**config.mk**
```make
export PLATFORM = ihp-sg13g2
export DESIGN_NAME = fetch_pc_gen_flat
export DESIGN_NICKNAME = d
export VERILOG_FILES = /design/src/rtl/mips_fetch_pkg.sv /design/src/rtl/fetch_pc_gen_if.sv /design/src/rtl/fetch_pc_gen_next_pc_mux.sv /design/src/rtl/fetch_pc_gen.sv /design/src/flat_wrapper.sv
export SDC_FILE = /design/constraint.sdc
export NUM_CORES = 1
export LEC_CHECK = 0
export ABC_CLOCK_PERIOD_IN_PS = 4250
export BUFFER_PORTS_ARGS = -buffer_cell sg13g2_buf_2
export CORE_MARGIN = 20
export CORE_UTILIZATION = 45
export DETAILED_ROUTE_END_ITERATION = 7
export MAX_ROUTING_LAYER = Metal4
export PLACE_DENSITY_LB_ADDON = 0.08
export SYNTH_ARGS = -nofsm -noshare
export SYNTH_HDL_FRONTEND = slang
export SYNTH_HIERARCHICAL = 1
export SYNTH_SLANG_ARGS = --single-unit
```
**constraint.sdc**
```tcl
create_clock -name clk -period 4.25 [get_ports clk]
set_clock_uncertainty 0.05 [all_clocks]
set_input_delay 1.0625 -clock clk [delete_from_list [all_inputs] [get_ports clk]]
set_output_delay 1.0625 -clock clk [all_outputs]
set_load 0.01 [all_outputs]
```
**src/rtl/mips_fetch_pkg.sv**
```systemverilog
// Shared fetch-stage definitions: default fetch addresses and the next-PC source select.
package mips_fetch_pkg;

  localparam logic [31:0] RESET_PC_DEF   = 32'h4000_0000;
  localparam logic [31:0] ISR_VECTOR_DEF = 32'hC000_0180;

  // SEL_HOLD covers both a decode stall and the post-reset refetch
  typedef enum logic [1:0] {
    SEL_IRQ,
    SEL_HOLD,
    SEL_REDIR,
    SEL_SEQ
  } pc_sel_e;

endpackage

```
**src/rtl/fetch_pc_gen_if.sv**
```systemverilog
// Fetch-stage bundle: decode/CP0 controls in, ROM address and fetched-instruction tags out.
interface fetch_pc_gen_if;

  logic        stall;
  logic        redirect_valid;
  logic [31:0] redirect_pc;
  logic        irq_take;
  logic [29:0] imem_addr;
  logic [31:0] if_pc;
  logic        if_valid;
  logic        if_ds;
  logic [31:0] epc;
  logic [31:0] fetch_count;

  modport master (
    input  stall, redirect_valid, redirect_pc, irq_take,
    output imem_addr, if_pc, if_valid, if_ds, epc, fetch_count
  );

  modport slave (
    output stall, redirect_valid, redirect_pc, irq_take,
    input  imem_addr, if_pc, if_valid, if_ds, epc, fetch_count
  );

endinterface

```
**src/rtl/fetch_pc_gen_next_pc_mux.sv**
```systemverilog
// Combinational next-PC priority select: interrupt, hold, redirect, then sequential +4.
module next_pc_mux
  import mips_fetch_pkg::*;
#(
  parameter logic [31:0] ISR_VECTOR = ISR_VECTOR_DEF
) (
  input  logic        irq_take,
  input  logic        stall,
  input  logic        if_valid,
  input  logic        redirect_valid,
  input  logic [31:0] redirect_pc,
  input  logic [31:0] cur_pc,
  output logic [31:0] next_pc,
  output pc_sel_e     sel
);

  always_comb begin
    sel = SEL_SEQ;
    if (irq_take)                sel = SEL_IRQ;
    else if (stall || !if_valid) sel = SEL_HOLD;
    else if (redirect_valid)     sel = SEL_REDIR;
  end

  // Sequential increment wraps naturally at 2^32
  always_comb begin
    next_pc = cur_pc + 32'd4;
    case (sel)
      SEL_IRQ:   next_pc = ISR_VECTOR;
      SEL_HOLD:  next_pc = cur_pc;
      SEL_REDIR: next_pc = redirect_pc & ~32'h3;
      default:   next_pc = cur_pc + 32'd4;
    endcase
  end

endmodule

```
**src/rtl/fetch_pc_gen.sv**
```systemverilog
// PC register and fetch stage: drives the registered-address ROM with next_pc, tags the
// fetched instruction with its PC and delay-slot status, computes EPC and counts fetches.
module fetch_pc_gen
  import mips_fetch_pkg::*;
#(
  parameter logic [31:0] RESET_PC   = RESET_PC_DEF,
  parameter logic [31:0] ISR_VECTOR = ISR_VECTOR_DEF
) (
  input  logic            clk,
  input  logic            rst,
  fetch_pc_gen_if.master  bus
);

  logic [31:0] pc_q;
  logic        valid_q;
  logic        ds_q;
  logic [31:0] count_q;
  logic [31:0] next_pc;
  pc_sel_e     sel;
  logic        advance;

  next_pc_mux #(
    .ISR_VECTOR(ISR_VECTOR)
  ) u_next_pc_mux (
    .irq_take      (bus.irq_take),
    .stall         (bus.stall),
    .if_valid      (valid_q),
    .redirect_valid(bus.redirect_valid),
    .redirect_pc   (bus.redirect_pc),
    .cur_pc        (pc_q),
    .next_pc       (next_pc),
    .sel           (sel)
  );

  // A fetch is delivered exactly when the mux moves on from a valid, unkilled, unstalled PC
  assign advance = (sel == SEL_REDIR) || (sel == SEL_SEQ);

  always_ff @(posedge clk) begin
    if (rst) begin
      pc_q    <= RESET_PC;
      valid_q <= 1'b0;
      ds_q    <= 1'b0;
      count_q <= 32'd0;
    end else begin
      pc_q    <= next_pc;
      valid_q <= 1'b1;
      if (bus.irq_take)   ds_q <= 1'b0;
      else if (!bus.stall) ds_q <= bus.redirect_valid;
      if (advance)        count_q <= count_q + 32'd1;
    end
  end

  assign bus.imem_addr   = next_pc[31:2];
  assign bus.if_pc       = pc_q;
  assign bus.if_valid    = valid_q;
  assign bus.if_ds       = ds_q;
  // A killed delay slot restarts at its branch
  assign bus.epc         = ds_q ? (pc_q - 32'd4) : pc_q;
  assign bus.fetch_count = count_q;

endmodule

```
**src/flat_wrapper.sv**
```systemverilog
// flat-port wrapper written by rule: the top's interface ports become plain ports
module fetch_pc_gen_flat import mips_fetch_pkg::*;
#(
  parameter logic [31:0] RESET_PC   = RESET_PC_DEF,
  parameter logic [31:0] ISR_VECTOR = ISR_VECTOR_DEF
)
  (clk, rst, bus_stall, bus_redirect_valid, bus_redirect_pc, bus_irq_take, bus_imem_addr, bus_if_pc, bus_if_valid, bus_if_ds, bus_epc, bus_fetch_count);
  fetch_pc_gen_if bus_i ();
  input  logic clk;
  input  logic rst;
  input wire logic [$bits(bus_i.stall)-1:0] bus_stall;
  input wire logic [$bits(bus_i.redirect_valid)-1:0] bus_redirect_valid;
  input wire logic [$bits(bus_i.redirect_pc)-1:0] bus_redirect_pc;
  input wire logic [$bits(bus_i.irq_take)-1:0] bus_irq_take;
  output wire logic [$bits(bus_i.imem_addr)-1:0] bus_imem_addr;
  output wire logic [$bits(bus_i.if_pc)-1:0] bus_if_pc;
  output wire logic [$bits(bus_i.if_valid)-1:0] bus_if_valid;
  output wire logic [$bits(bus_i.if_ds)-1:0] bus_if_ds;
  output wire logic [$bits(bus_i.epc)-1:0] bus_epc;
  output wire logic [$bits(bus_i.fetch_count)-1:0] bus_fetch_count;
  assign bus_i.stall = bus_stall;
  assign bus_i.redirect_valid = bus_redirect_valid;
  assign bus_i.redirect_pc = bus_redirect_pc;
  assign bus_i.irq_take = bus_irq_take;
  assign bus_imem_addr = bus_i.imem_addr;
  assign bus_if_pc = bus_i.if_pc;
  assign bus_if_valid = bus_i.if_valid;
  assign bus_if_ds = bus_i.if_ds;
  assign bus_epc = bus_i.epc;
  assign bus_fetch_count = bus_i.fetch_count;
  fetch_pc_gen #(.RESET_PC(RESET_PC), .ISR_VECTOR(ISR_VECTOR)) u_core (.clk(clk), .rst(rst), .bus(bus_i));
endmodule
```
-- After elaboration in Yosys (flattened, before gate mapping)
Cells that the tools add are included.
- add/sub/neg operators: 3
- eq/ne operators: 3
- muxes and demuxes: 6
- reduce and logical (&&, ||, !) cells: 5
- operators with widths (kind ; count):
    case mux 32 bit (3 select lines) ; 1
    adder 32 x 1 -> 32 bit, second input constant ; 1
    adder 32 x 3 -> 32 bit, second input constant ; 1
    two-way mux 32 bit ; 1
    subtractor 32 x 3 -> 32 bit, second input constant ; 1
    equality test 2 bit, second input constant ; 2
    two-way mux 2 bit ; 2
    equality test 2 x 1 -> 1 bit, second input constant ; 1
    logical NOT 2 bit ; 1
    logical OR 1 bit ; 2
    two-way mux 1 bit ; 2
    OR reduction 2 bit ; 1
    logical NOT 1 bit ; 1
- bits in registers: 66
- bits of input ports: 37
- output and inout port bits: 128
- word-level logic and storage cells: 22

-- Depth between registers and ports, before layout
Gate-level depths: netlist of the first run.
- depth after elaboration: 6
- gate-level depth with buffers: 11
- depth with buffers taken out: 6

-- Hierarchy
The synthesis of the first run kept the hierarchy.
- by module, submodules not included (module ; instances ; cells each ; area an instance (um^2) ; sequential area each (um^2)):
    fetch_pc_gen ; 1 ; 344 ; 6198.0 ; 3233.3
    next_pc_mux ; 1 ; 237 ; 2374.3 ; 0.0

-- Worst setup path after synthesis of the first run
No wires, ideal clock.
- path type: input to output
- start point: input bus_redirect_valid
- end point: output bus_imem_addr[20]
- arrival: 1856 ps
- data required time: 3138 ps
- slack: 1282 ps
- stages: 6
- buffers on the path: 2
- cell sequence: buf_1 > inv_1 > nor2_1 > buf_1 > a22oi_1 > a221oi_1
- longest elaborated chain between the ends: 5
- elaborated cells on any way between the ends: 7
- those cells by class: eq/ne (2); mux (4); reduce/logical (1)
- ends and longest elaborated chain (item ; line ; source):
    start, declared ; flat_wrapper.sv:12 ; input wire logic [$bits(bus_i.redirect_valid)-1:0] bus_redirect_valid;
    two-way mux 1 bit (*) ; fetch_pc_gen_next_pc_mux.sv:21 ; else if (redirect_valid) sel = SEL_REDIR;
    two-way mux 2 bit (*) ; fetch_pc_gen_next_pc_mux.sv:20 ; else if (stall || !if_valid) sel = SEL_HOLD;
    two-way mux 2 bit (*) ; fetch_pc_gen_next_pc_mux.sv:19 ; if (irq_take) sel = SEL_IRQ;
    equality test 2 bit, or another cell as far along ; fetch_pc_gen_next_pc_mux.sv:27 ; case (sel)
    case mux 32 bit (3 select lines) (*) ; fetch_pc_gen_next_pc_mux.sv:27 ;
    end, declared ; flat_wrapper.sv:15 ; output wire logic [$bits(bus_i.imem_addr)-1:0] bus_imem_addr;
Mark *: on every way between the ends. The rest lies on a longest branch, timed or not.

-- Final worst setup path of the first run
- start point: input bus_redirect_valid
- end point: output bus_imem_addr[7]
Same word-level chain as after synthesis.

==> metrics.md, run 1 <==
| Metric | Value |
|---|---|
| Maximum ir drop on the vdd rail | `roughly 0.003 V` |
| TritonCTS Buffers | `17` |
| Number of nets in the layout | `approximately 890` |
| Total Metal3 wirelength after detailed routing | `9.13 mm` |
| Kind of start point of the critical path | `input pin` |
| Grt Metal3 use | `13.3%` |
| Maximum buffer depth of the clock tree | `2` |
| Pins over their fanout limit | `1` |
| Metal2 wire length | `12.6 mm` |
| Clock Sinks | `66` |
| CTS tree | `done` |
| Count of placed standard cells in the final layout, fillers left out | `864` |
| Detailed-router iteration count before antenna repair | `5` |
| DP HPWL | `18.8 mm` |
| Mean instance size in the synthesized netlist | `14.8 um2` |
| Sequential share of power | `58.2%` |
| Unique cell type count in the Yosys netlist | `35` |
| Power share of the clock group | `32.9%` |
| Net Sw Power | `between 200 and 300 uW` |
| Number of placed cells counting well taps | `833` |
| Area share of the leading cell type in the synthesized netlist | `between 30% and 40%` |
| Most common flop cell mapped by yosys | `sg13g2_dfrbpq_1` |
| Die Area | `around 32000 um2` |
| Violated checks | `fanout limit` |
| Number of gates given a new drive strength after cts | `0` |
| ANT cells | `0` |
| Achievable Freq | `280 MHz` |
| Number of slew-limit violations in the final report | `0` |
| Area added between synthesis and finish | `29.0%` |
| First-pass GRT wire length | `34.3 mm` |
| Metal4 usage | `less than 1%` |
| Hold buffers post-CTS | `0` |
| GR peak layer | `Metal2` |
| Multi-input logic area | `4850 um2` |
| Core box area | `18200 um2` |
| Clock Latency Late Sink | `0.34 ns` |
| Deepest level of the CTS H-tree | `4` |
| Register clock-pin slew on the reported worst setup and hold paths | `0.03 ns` |
| Most common library cell in the layout ignoring fill and taps | `sg13g2_buf_2` |
| Root buffer selected by CTS | `sg13g2_buf_4` |
| Crit path capture type | `output pin` |
| Drt via density | `5.89` |
| Synthesized flop and latch total | `66` |
| Static power due to leakage | `roughly 0.5 uW` |
| WL per Instance | `roughly 26 um` |
| Type of the setup path with the least slack | `input pin to output pin` |
| Slew margin rel. | `81.5%` |
| Filler cells | `1029` |
| Antenna violations before repair | `0` |
| Via count of the first global-routing pass | `4999` |
| Data arrival time of the critical path | `about 2.5 ns` |
| Metal2 Resource Use GR | `26.5%` |
| RSZ-0062 raised after global routing | `no` |
| DRC | `0` |
| Total setup buffers inserted after CTS | `0` |
| DRT Wirelength | `22.7 mm` |
| Overall track demand over capacity in global routing | `13.3%` |
| Cell Int Power | `1190 uW` |
| Combinational power share | `under 10%` |
| Overflow left after global routing | `0` |
| I/O pins | `165` |
| Largest net degree at the start of global routing | `17` |
| Share of synthesized area occupied by flip-flops and latches | `roughly 38%` |
| Synth Instances | `581` |
| Initial core utilization | `47.0%` |
| Hold/Removal Path Class | `flip-flop to flip-flop` |
| Die Ht | `178 um` |
| Number of tap cells inserted | `0` |
| Number of core rows | `35` |
| Number of hold violations in the final report | `0` |
| Total length of routed Metal4 wires | `about 970 um` |
| Register area | `between 3000 and 4000 um2` |
| Horiz. Die Dim | `~180 um` |
| Synth top area cells | `sg13g2_dfrbpq_1 (38%), sg13g2_nor2b_1 (4.8%), sg13g2_xor2_1 (4.6%)` |
| Crit share post-route | `84.1%` |
| Tot Pwr | `1470 uW` |
| Commonest cells after routing, fill and taps aside | `sg13g2_buf_2 (162), sg13g2_dfrbpq_1 (66), sg13g2_tiehi (66)` |
| Slew of the pin with the lowest slew margin | `0.465 ns` |
| Switching Share | `between 10% and 20%` |
| Peak fanout along the critical path | `8` |
| Number of failing setup endpoints in the final timing report | `0` |
| Warnings from Yosys | `5` |
| Setup TNS | `0 ns` |
| Routed vias | `5089` |
| Result of the run | `complete, but fails checks` |
| Count of input and output buffers | `162` |
| Proportion of layout cells with a drive suffix above 1 | `22.1%` |
| Pwr Density | `approximately 130 nW/um2` |
| DRC marker count from the first detailed-route iteration | `366` |
| Netlist area before placement | `8570 um2` |
| Cell type with the largest total area after synthesis | `sg13g2_dfrbpq_1` |
| Data required time at the worst endpoint | `3.14 ns` |
| Final period demand of the worst path | `approximately 3.6 ns` |
| Max-cap viol count | `0` |
| Placer congestion estimate | `0.638` |
| ANT nets after route | `0` |
==> worst max-delay path: stages <==
cell and delay [ns]:
sg13g2_buf_2 0.07, sg13g2_buf_1 0.16, sg13g2_inv_1 0.18, sg13g2_nor2_1 0.26
sg13g2_buf_1 0.23, sg13g2_buf_1 0.17, sg13g2_a22oi_1 0.08, sg13g2_a21oi_1 0.12
sg13g2_buf_2 0.12
==> path summary, 6_finish.rpt <==
path / startpoint / end / slack [ns] / depth (start not counted)
setup / recovery: bus_redirect_valid / bus_imem_addr[7] / 0.68 / 9
hold / removal: u_core/bus.fetch_count[13]$_SDFFE_PP0P_ / u_core/bus.fetch_count[13]$_SDFFE_PP0P_ / 0.29 / 2
setup reg to reg: u_core/bus.if_valid$_DFF_P_ / u_core/bus.fetch_count[28]$_SDFFE_PP0P_ / 1.82 / 9
hold reg to reg: u_core/bus.fetch_count[13]$_SDFFE_PP0P_ / u_core/bus.fetch_count[13]$_SDFFE_PP0P_ / 0.29 / 2
==> power by group through the flow <==
| stage | logic [uW] | registers, uW | clock network, uW |
|---|---|---|---|
| after floorplan | 68.5 | 865 | 0 |
| after global placement | 128 | 862 | 0 |
| after detailed placement | 130 | 862 | 0 |
| after CTS | 131 | 853 | 496 |
| after global routing | 145 | 853 | 524 |
| final | 131 | 854 | 482 |
==> registers in the layout (all words and copies together), names as in the netlist <==
name                    count
u_core/bus.if_ds            1
u_core/bus.if_valid         1
u_core/bus.fetch_count     32
u_core/bus.if_pc           32
==> routing by layer <==
metal   vias to the layer above  part of all wire [%]
Metal2                     2317                    55
Metal1                     2617                     -
Metal5                        -                     0
Metal4                        0                   4.3
Metal3                      155                    40
==> stage by stage <==
| step | hold WS [ns] | instance area [um2] | setup slack (ns) | util [%] |
|---|---|---|---|---|
| finish | 0.292 | 11100 | 0.676 | 60.7 |
| global route | 0.321 | 11100 | 0.547 | 60.7 |
| CTS | 0.296 | 11100 | 0.684 | 60.7 |
| detailed placement | 0.286 | 10600 | 0.689 | 58.1 |
| global placement | 0.276 | 10600 | 0.726 | 58.1 |
| floorplan | 0.275 | 9040 | 1.28 | - |
==> cell type report <==
type	count	area share [%]
multi-input cells	457	43.8
flip-flops and latches	66	29.2
repair buffers	227	17.5
tie cells	66	4.33
clock buffers	17	3.54
inverters	17	0.836
clock inverters	14	0.689
==> logic make-up (layout without fill, tap and decap cells) <==
logic type      count (synthesis)  after routing  share of synthesized area, %
flops                          66             66                          37.7
buf+inv                        57            275                          5.65
xor+xnor                       37             37                          6.27
mux                            19             19                          4.02
other cells                     1             66                        0.0847
simple gates                  301            301                          34.6
compound gates                100            100                          11.7
==> Yosys cell counts (21+ instances only) <==
| cell | instances |
|---|---|
| sg13g2_nor3_1 | 29 |
| sg13g2_nor2b_1 | 45 |
| sg13g2_nand3_1 | 23 |
| sg13g2_or3_1 | 21 |
| sg13g2_nand2_1 | 33 |
| sg13g2_nor2_1 | 43 |
| sg13g2_a21oi_1 | 30 |
| sg13g2_dfrbpq_1 | 66 |
| sg13g2_nand4_1 | 23 |
| sg13g2_xor2_1 | 27 |
| sg13g2_buf_1 | 28 |
| sg13g2_o21ai_1 | 37 |
Note: power is estimated with default switching activity, not from simulation.
==> run 2: changes to the inputs <==
--- a/config.mk
+++ b/config.mk
@@ -5,7 +5,8 @@
 export SDC_FILE = /design/constraint.sdc
 export NUM_CORES = 1
 export LEC_CHECK = 0
-export ABC_CLOCK_PERIOD_IN_PS = 4250
+export ABC_AREA = 1
+export ABC_CLOCK_PERIOD_IN_PS = 3540
 export BUFFER_PORTS_ARGS = -buffer_cell sg13g2_buf_2
 export CORE_MARGIN = 20
 export CORE_UTILIZATION = 45
==> constraint.sdc (replaced) <==
create_clock -name clk -period 3.54 [get_ports clk]
set_clock_uncertainty 0.05 [all_clocks]
set_input_delay 0.885 -clock clk [delete_from_list [all_inputs] [get_ports clk]]
set_output_delay 0.885 -clock clk [all_outputs]
set_load 0.01 [all_outputs]
==> run 2 against run 1 <==
The flow still finishes with violations (fanout limit). Synthesized area decreased by 15%. Clock power increased by 18%. Final area decreased by 8.5%. Critical path type is now flip-flop to output pin. Critical endpoint is now bus_imem_addr[20]. Largest cell class unchanged. Highest routed layer unchanged.
==> metrics.md, run 2 <==
| Metric | Value |
|---|---|
| Slew margin rel. | `80.2%` |
| Placer congestion estimate | `0.706` |
| Synth Instances | `526` |
| Initial core utilization | `a little under half` |
| Mean instance size in the synthesized netlist | `13.9 um2` |
| Maximum ir drop on the vdd rail | `0.00309 V` |
| Crit share post-route | `between 90% and 100%` |
| Most common flop cell mapped by yosys | `sg13g2_dfrbpq_1` |
| Power share of the clock group | `33.4%` |
| Root buffer selected by CTS | `sg13g2_buf_4` |
| DRT Wirelength | `18.7 mm` |
| Share of synthesized area occupied by flip-flops and latches | `44.2%` |
| First-pass GRT wire length | `approximately 28 mm` |
| Violated checks | `fanout limit` |
| Core box area | `15900 um2` |
| Data required time at the worst endpoint | `~2.6 ns` |
| Area added between synthesis and finish | `38.3%` |
| Net Sw Power | `293 uW` |
| Switching Share | `17.1%` |
| Crit path capture type | `output pin` |
| Multi-input logic area | `3610 um2` |
| Count of input and output buffers | `162` |
| Overflow left after global routing | `0` |
| Pwr Density | `approximately 170 nW/um2` |
| DRC marker count from the first detailed-route iteration | `230` |
| Type of the setup path with the least slack | `flip-flop to output pin` |
| Horiz. Die Dim | `168 um` |
| Clock Sinks | `66` |
| Setup slack at placement | `between 0.03 and 0.04 ns` |
| Core Util, Final | `63.8%` |
| I/O pins | `around 170` |
| Antenna violations before repair | `0` |
| Proportion of layout cells with a drive suffix above 1 | `25.6%` |
| Synth top area cells | `sg13g2_dfrbpq_1 (44%), sg13g2_nor2_1 (6.4%), sg13g2_nand2_1 (5.7%)` |
| Hold buffers post-CTS | `0` |
| Sequential share of power | `60.0%` |
| Cell type with the largest total area after synthesis | `sg13g2_dfrbpq_1` |
| Number of placed cells counting well taps | `about 760` |
| Deepest level of the CTS H-tree | `4` |
| Area share of the leading cell type in the synthesized netlist | `44.2%` |
| Hold/Removal Path Class | `flip-flop to flip-flop` |
| Worst Slack Setup Final | `0.103 ns` |
| DP HPWL | `15.1 mm` |
| Number of tap cells inserted | `0` |
| Most common library cell in the layout ignoring fill and taps | `sg13g2_buf_2` |
| Synthesized flop and latch total | `66` |
| Number of hold violations in the final report | `0` |
| WL per Instance | `22.4 um` |
| Static power due to leakage | `0.406 uW` |
| TritonCTS Buffers | `17` |
| Commonest cells after routing, fill and taps aside | `sg13g2_buf_2 (162), sg13g2_inv_1 (82), sg13g2_tiehi (66)` |
| DRC | `0` |
| Detailed-router iteration count before antenna repair | `4` |
| Result of the run | `complete, but fails checks` |
| ANT nets after route | `0` |
| ANT cells | `0` |
| Setup TNS | `0 ns` |
| Routed vias | `4349` |
| Overall track demand over capacity in global routing | `about an eighth` |
| Number of core rows | `33` |
| Peak fanout along the critical path | `5` |
| Maximum buffer depth of the clock tree | `2` |
| Netlist area before placement | `7320 um2` |
| Max-cap viol count | `0` |
| Filler cells | `between 800 and 900` |
| Largest net degree at the start of global routing | `17` |
| Clock Latency Late Sink | `about 0.33 ns` |
| CTS tree | `done` |
| Pins over their fanout limit | `1` |
| Data arrival time of the critical path | `between 2 and 3 ns` |
| Register area | `3240 um2` |
| Cell Int Power | `about 1400 uW` |
| Register clock-pin slew on the reported worst setup and hold paths | `0.03 ns` |
| Most repeated cell in the gate-level netlist after synthesis | `sg13g2_inv_1` |
| Achievable Freq | `291 MHz` |
| Combinational power share | `6.6%` |
| Drt via density | `5.23` |
| Slew of the pin with the lowest slew margin | `0.496 ns` |
| Final period demand of the worst path | `~3.4 ns` |
| Die Ht | `168 um` |
| Number of slew-limit violations in the final report | `0` |
| Via count of the first global-routing pass | `4221` |
| Warnings from Yosys | `5` |
| Kind of start point of the critical path | `flip-flop` |
| Unique cell type count in the Yosys netlist | `27` |
| RSZ-0062 raised after global routing | `yes` |
| Count of placed standard cells in the final layout, fillers left out | `831` |
| Number of failing setup endpoints in the final timing report | `0` |
| Number of nets in the layout | `about 860` |
| Top cells by instance count after synthesis | `sg13g2_inv_1 (69), sg13g2_dfrbpq_1 (66), sg13g2_nor2_1 (65)` |
| Die Area | `around 28000 um2` |
run 2: cell count changes in the layout (fill, tap and decap cells not counted), moves of 20 or more:
cell and delta:
sg13g2_inv_1 +51, sg13g2_a21oi_1 -23, sg13g2_xor2_1 -21, sg13g2_nand2_1 +20, sg13g2_nor2_1 +21, sg13g2_or3_1 -21
run 2: timing repair:
action	4_1_cts	5_1_grt
setup buffers	7	30
gates resized for setup	2	12
pin swaps	5	17
setup endpoints to repair	11	13
hold endpoints to repair	0	0
run 2: metal layers:
metal   GRT usage (%)  routed length [um]  vias to the layer above
Metal5              -                   0                        -
Metal4         0.0649                 698                        0
Metal3           12.2                7470                      104
Metal2           24.1               10500                     1938
Metal1              -                   -                     2307
run 2: power by group through the flow:
stage / Sequential (uW) / Clock (uW) / Combinational, uW
2_1_floorplan: 1040 / 0 / 55.9
3_3_place_gp: 1040 / 0 / 108
3_5_place_dp: 1040 / 0 / 110
4_1_cts: 1030 / 587 / 111
5_1_grt: 1030 / 620 / 126
6_report: 1030 / 571 / 114
run 2: final timing paths:
check / slack (ns) / end / cells past startpoint / from
worst max-delay path: 0.10 / bus_imem_addr[20] / 18 / u_core/bus.if_pc[3]$_SDFF_PP0_
worst min-delay path: 0.25 / u_core/bus.fetch_count[26]$_SDFFE_PP0P_ / 2 / u_core/bus.fetch_count[26]$_SDFFE_PP0P_
worst max register to register: 0.81 / u_core/bus.fetch_count[26]$_SDFFE_PP0P_ / 13 / u_core/bus.if_valid$_DFF_P_
worst min register to register: 0.25 / u_core/bus.fetch_count[26]$_SDFFE_PP0P_ / 2 / u_core/bus.fetch_count[26]$_SDFFE_PP0P_
run 2: worst max-delay path: stages (launching register included):
cell             delay, ns
sg13g2_dfrbpq_2       0.21
sg13g2_nand2_2        0.07
sg13g2_nor3_2         0.13
sg13g2_nand4_1        0.16
sg13g2_nor3_2         0.15
sg13g2_nand4_1        0.16
sg13g2_nor3_2         0.14
sg13g2_nand4_1        0.18
sg13g2_buf_1          0.13
sg13g2_buf_1          0.08
sg13g2_buf_1          0.07
sg13g2_buf_1          0.07
sg13g2_buf_1          0.06
sg13g2_buf_1          0.06
sg13g2_buf_1          0.07
sg13g2_buf_1          0.10
sg13g2_xnor2_1        0.10
sg13g2_o21ai_1        0.11
sg13g2_buf_2          0.12
run 2: final cells by class:
cell class / instances / area share [%]
multi-input combinational: 374 / 35.7
sequential: 66 / 32.0
timing repair buffer: 225 / 19.3
tie: 66 / 4.73
clock buffer: 17 / 3.87
inverter: 69 / 3.73
clock inverter: 14 / 0.753
run 2: logic make-up (layout without fill, tap and decap cells):
group	Yosys count	in the layout	synth area share, %
and+or+nand+nor	284	284	34.3
buffers and inverters	85	325	6.94
other	1	66	0.0991
AOI/OAI and AO/OA	58	58	8.14
DFF	66	66	44.2
xor gates and xnor gates	32	32	6.35
run 2: stage by stage:
stage	power, uW	hold slack, ns	instance area [um2]
2_1_floorplan	1090	0.249	7790
3_3_place_gp	1140	0.242	9320
3_5_place_dp	1150	0.241	9320
4_1_cts	1720	0.251	9860
5_1_grt	1770	0.264	10100
6_report	1710	0.252	10100
==> run 3: changes to the inputs <==
--- a/config.mk
+++ b/config.mk
@@ -10,6 +10,7 @@
 export BUFFER_PORTS_ARGS = -buffer_cell sg13g2_buf_2
 export CORE_MARGIN = 20
 export CORE_UTILIZATION = 45
+export CTS_BUF_LIST = sg13g2_buf_8
 export DETAILED_ROUTE_END_ITERATION = 7
 export MAX_ROUTING_LAYER = Metal4
 export PLACE_DENSITY_LB_ADDON = 0.08
==> run 3 against run 2 <==
The run still ends with fanout limit unresolved. Critical path depth down 1. Setup slack better by 0.049 ns. Hold slack worse by 0.0012 ns. Sequential cell count unchanged. Utilization down 0.24 points. Global-route usage about the same. Final area down 0.38%. First-iteration DRC count down 0.43%. Cell count down 0.36%. Largest cell class unchanged. Largest power group unchanged.
==> metrics.md, run 3 (synthesis results as in run 2) <==
| Metric | Value |
|---|---|
| Initial core utilization | `46.1%` |
| Slack of the worst reg-to-reg path | `0.80 ns` |
| Drt via density | `5.22` |
| Antenna violations before repair | `0` |
| TritonCTS Buffers | `17` |
| Crit share post-route | `95.7%` |
| Clock Sinks | `66` |
| DRC | `0` |
| Type of the setup path with the least slack | `flip-flop to output pin` |
| Data arrival time of the critical path | `2.45 ns` |
| Metal4 usage | `0.0649%` |
| Die Area | `28100 um2` |
| CTS tree | `done` |
| DRC marker count from the first detailed-route iteration | `229` |
| Peak fanout along the critical path | `5` |
| Achievable Freq | `around 300 MHz` |
| DP HPWL | `15.1 mm` |
| Commonest cells after routing, fill and taps aside | `sg13g2_buf_2 (162), sg13g2_inv_1 (82), sg13g2_tiehi (66)` |
| GR peak layer | `Metal2` |
| Capture instance of the worst register-to-register path | `u_core/bus.fetch_count[26]$_SDFFE_PP0P_` |
| Overall track demand over capacity in global routing | `12.1%` |
| Static power due to leakage | `0.407 uW` |
| First-pass GRT wire length | `~28 mm` |
| Count of placed standard cells in the final layout, fillers left out | `~830` |
| Sequential share of power | `59.8%` |
| Deepest level of the CTS H-tree | `4` |
| Kind of start point of the critical path | `flip-flop` |
| Combinational power share | `6.5%` |
| Hold/Removal Path Class | `flip-flop to flip-flop` |
| Register clock-pin slew on the reported worst setup and hold paths | `roughly 0.030 ns` |
| Violated checks | `fanout limit` |
| Routed vias | `4320` |
| Worst r2r path cells | `13` |
| Core box area | `15900 um2` |
| Number of failing setup endpoints in the final timing report | `0` |
| Horiz. Die Dim | `168 um` |
| Number of cells on the worst hold path | `2` |
| Root buffer selected by CTS | `sg13g2_buf_8` |
| Switching Share | `between 10% and 20%` |
| Pins over their fanout limit | `1` |
| Overflow left after global routing | `0` |
| I/O pins | `165` |
| Count of input and output buffers | `162` |
| Die Ht | `168 um` |
| Slew of the pin with the lowest slew margin | `between 0.4 and 0.5 ns` |
| Crit path capture type | `output pin` |
| Sink of the worst hold path | `u_core/bus.fetch_count[26]$_SDFFE_PP0P_` |
| Net Sw Power | `between 200 and 300 uW` |
| Placer congestion estimate | `0.706` |
| Maximum ir drop on the vdd rail | `between 0.003 and 0.004 V` |
| ANT nets after route | `0` |
| Most common library cell in the layout ignoring fill and taps | `sg13g2_buf_2` |
| Final period demand of the worst path | `between 3 and 4 ns` |
| Data required time at the worst endpoint | `2.60 ns` |
| Pwr Density | `170 nW/um2` |
| Power share of the clock group | `33.7%` |
| Clock Latency Late Sink | `0.22 ns` |
| Slew margin rel. | `81.2%` |
| Max-cap viol count | `0` |
| ANT cells | `0` |
| Metal2 Resource Use GR | `between 20% and 30%` |
| RSZ-0062 raised after global routing | `yes` |
| WL per Instance | `22.3 um` |
| Number of hold violations in the final report | `0` |
| Min-delay src | `u_core/bus.fetch_count[26]$_SDFFE_PP0P_` |
| Via count of the first global-routing pass | `4211` |
| Filler cells | `slightly below 900` |
| Number of nets in the layout | `853` |
| Hold slack final | `0.251 ns` |
| Proportion of layout cells with a drive suffix above 1 | `25.2%` |
| Result of the run | `complete, but fails checks` |
| Number of core rows | `33` |
| Grt Metal3 use | `12.3%` |
| Number of slew-limit violations in the final report | `0` |
| Largest net degree at the start of global routing | `17` |
| Maximum buffer depth of the clock tree | `2` |
| Reg-to-reg startpoint | `u_core/bus.if_valid$_DFF_P_` |
| Cell Int Power | `1430 uW` |
| Number of tap cells inserted | `0` |
| Number of placed cells counting well taps | `between 700 and 800` |
| DRT Wirelength | `about 18 mm` |
| Detailed-router iteration count before antenna repair | `4` |
| Area added between synthesis and finish | `37.8%` |
run 3: changes by cell type in the layout (fill, tap and decap cells not counted), sizes merged:
| cell | delta |
|---|---|
| buf | -3 |
run 3: per-layer routing:
metal   up-vias  part of all wire [%]  wire (um)
Metal1     2308                     -          -
Metal4        0                   3.2        583
Metal2     1916                    57      10500
Metal5        -                     0          0
Metal3       96                    40       7420
run 3: what timing repair did:
item	CTS	global route
pin swaps	3	14
hold buffers	0	0
setup endpoints to repair	9	13
endpoints found under the hold margin	0	0
gates resized for setup	0	9
setup buffers	4	30
run 3: critical path: stages (launching register included):
cell	delay, ns
sg13g2_dfrbpq_2	0.21
sg13g2_nand2_2	0.08
sg13g2_nor3_2	0.13
sg13g2_nand4_1	0.19
sg13g2_nor3_2	0.15
sg13g2_nand4_1	0.23
sg13g2_nor3_2	0.15
sg13g2_nand4_1	0.15
sg13g2_buf_1	0.12
sg13g2_nor3_2	0.13
sg13g2_nand3_1	0.10
sg13g2_buf_4	0.10
sg13g2_nor3_2	0.14
sg13g2_nand2_2	0.10
sg13g2_nand2_2	0.04
sg13g2_nand3_1	0.06
sg13g2_nand2_1	0.05
sg13g2_buf_2	0.09
run 3: worst max-delay path by stage:
stage	startpoint	end	slack (ns)	depth (start not counted)
final	u_core/bus.if_pc[3]$_SDFF_PP0_	bus_imem_addr[29]	0.15	17
after global routing	u_core/bus.if_pc[3]$_SDFF_PP0_	bus_imem_addr[29]	-0.08	17
after CTS	u_core/bus.if_pc[3]$_SDFF_PP0_	bus_imem_addr[29]	-0.01	16
after detailed placement	u_core/bus.if_pc[3]$_SDFF_PP0_	bus_imem_addr[29]	0.04	15
after global placement	u_core/bus.if_pc[3]$_SDFF_PP0_	bus_imem_addr[29]	0.15	15
after floorplan	u_core/bus.if_pc[3]$_SDFF_PP0_	bus_imem_addr[29]	0.55	14
run 3: stage by stage:
step / total power [uW] / setup TNS [ns] / cell area, um2 / util (%) / setup WS [ns]
floorplan: 1090 / 0 / 7790 / - / 0.554
global placement: 1140 / 0 / 9320 / 58.7 / 0.146
detailed placement: 1150 / 0 / 9320 / 58.7 / 0.0385
CTS: 1730 / -0.0104 / 9830 / 62.0 / -0.0104
global route: 1780 / -0.307 / 10100 / 63.6 / -0.0772
finish: 1720 / 0 / 10100 / 63.6 / 0.152
run 3: power by group through the flow:
stage	clock network, uW	logic [uW]	registers, uW
2_1_floorplan	0	55.9	1040
3_3_place_gp	0	108	1040
3_5_place_dp	0	110	1040
4_1_cts	595	111	1030
5_1_grt	626	125	1030
6_report	579	112	1030
run 3: layout make-up:
type	count	area (um2)	area share (%)
clock buffer	17	401	3.97
clock inverter	14	76.2	0.755
inverter	69	377	3.74
multi-input combinational	374	3610	35.7
sequential	66	3240	32.1
tie	66	479	4.75
timing repair buffer	222	1910	19.0
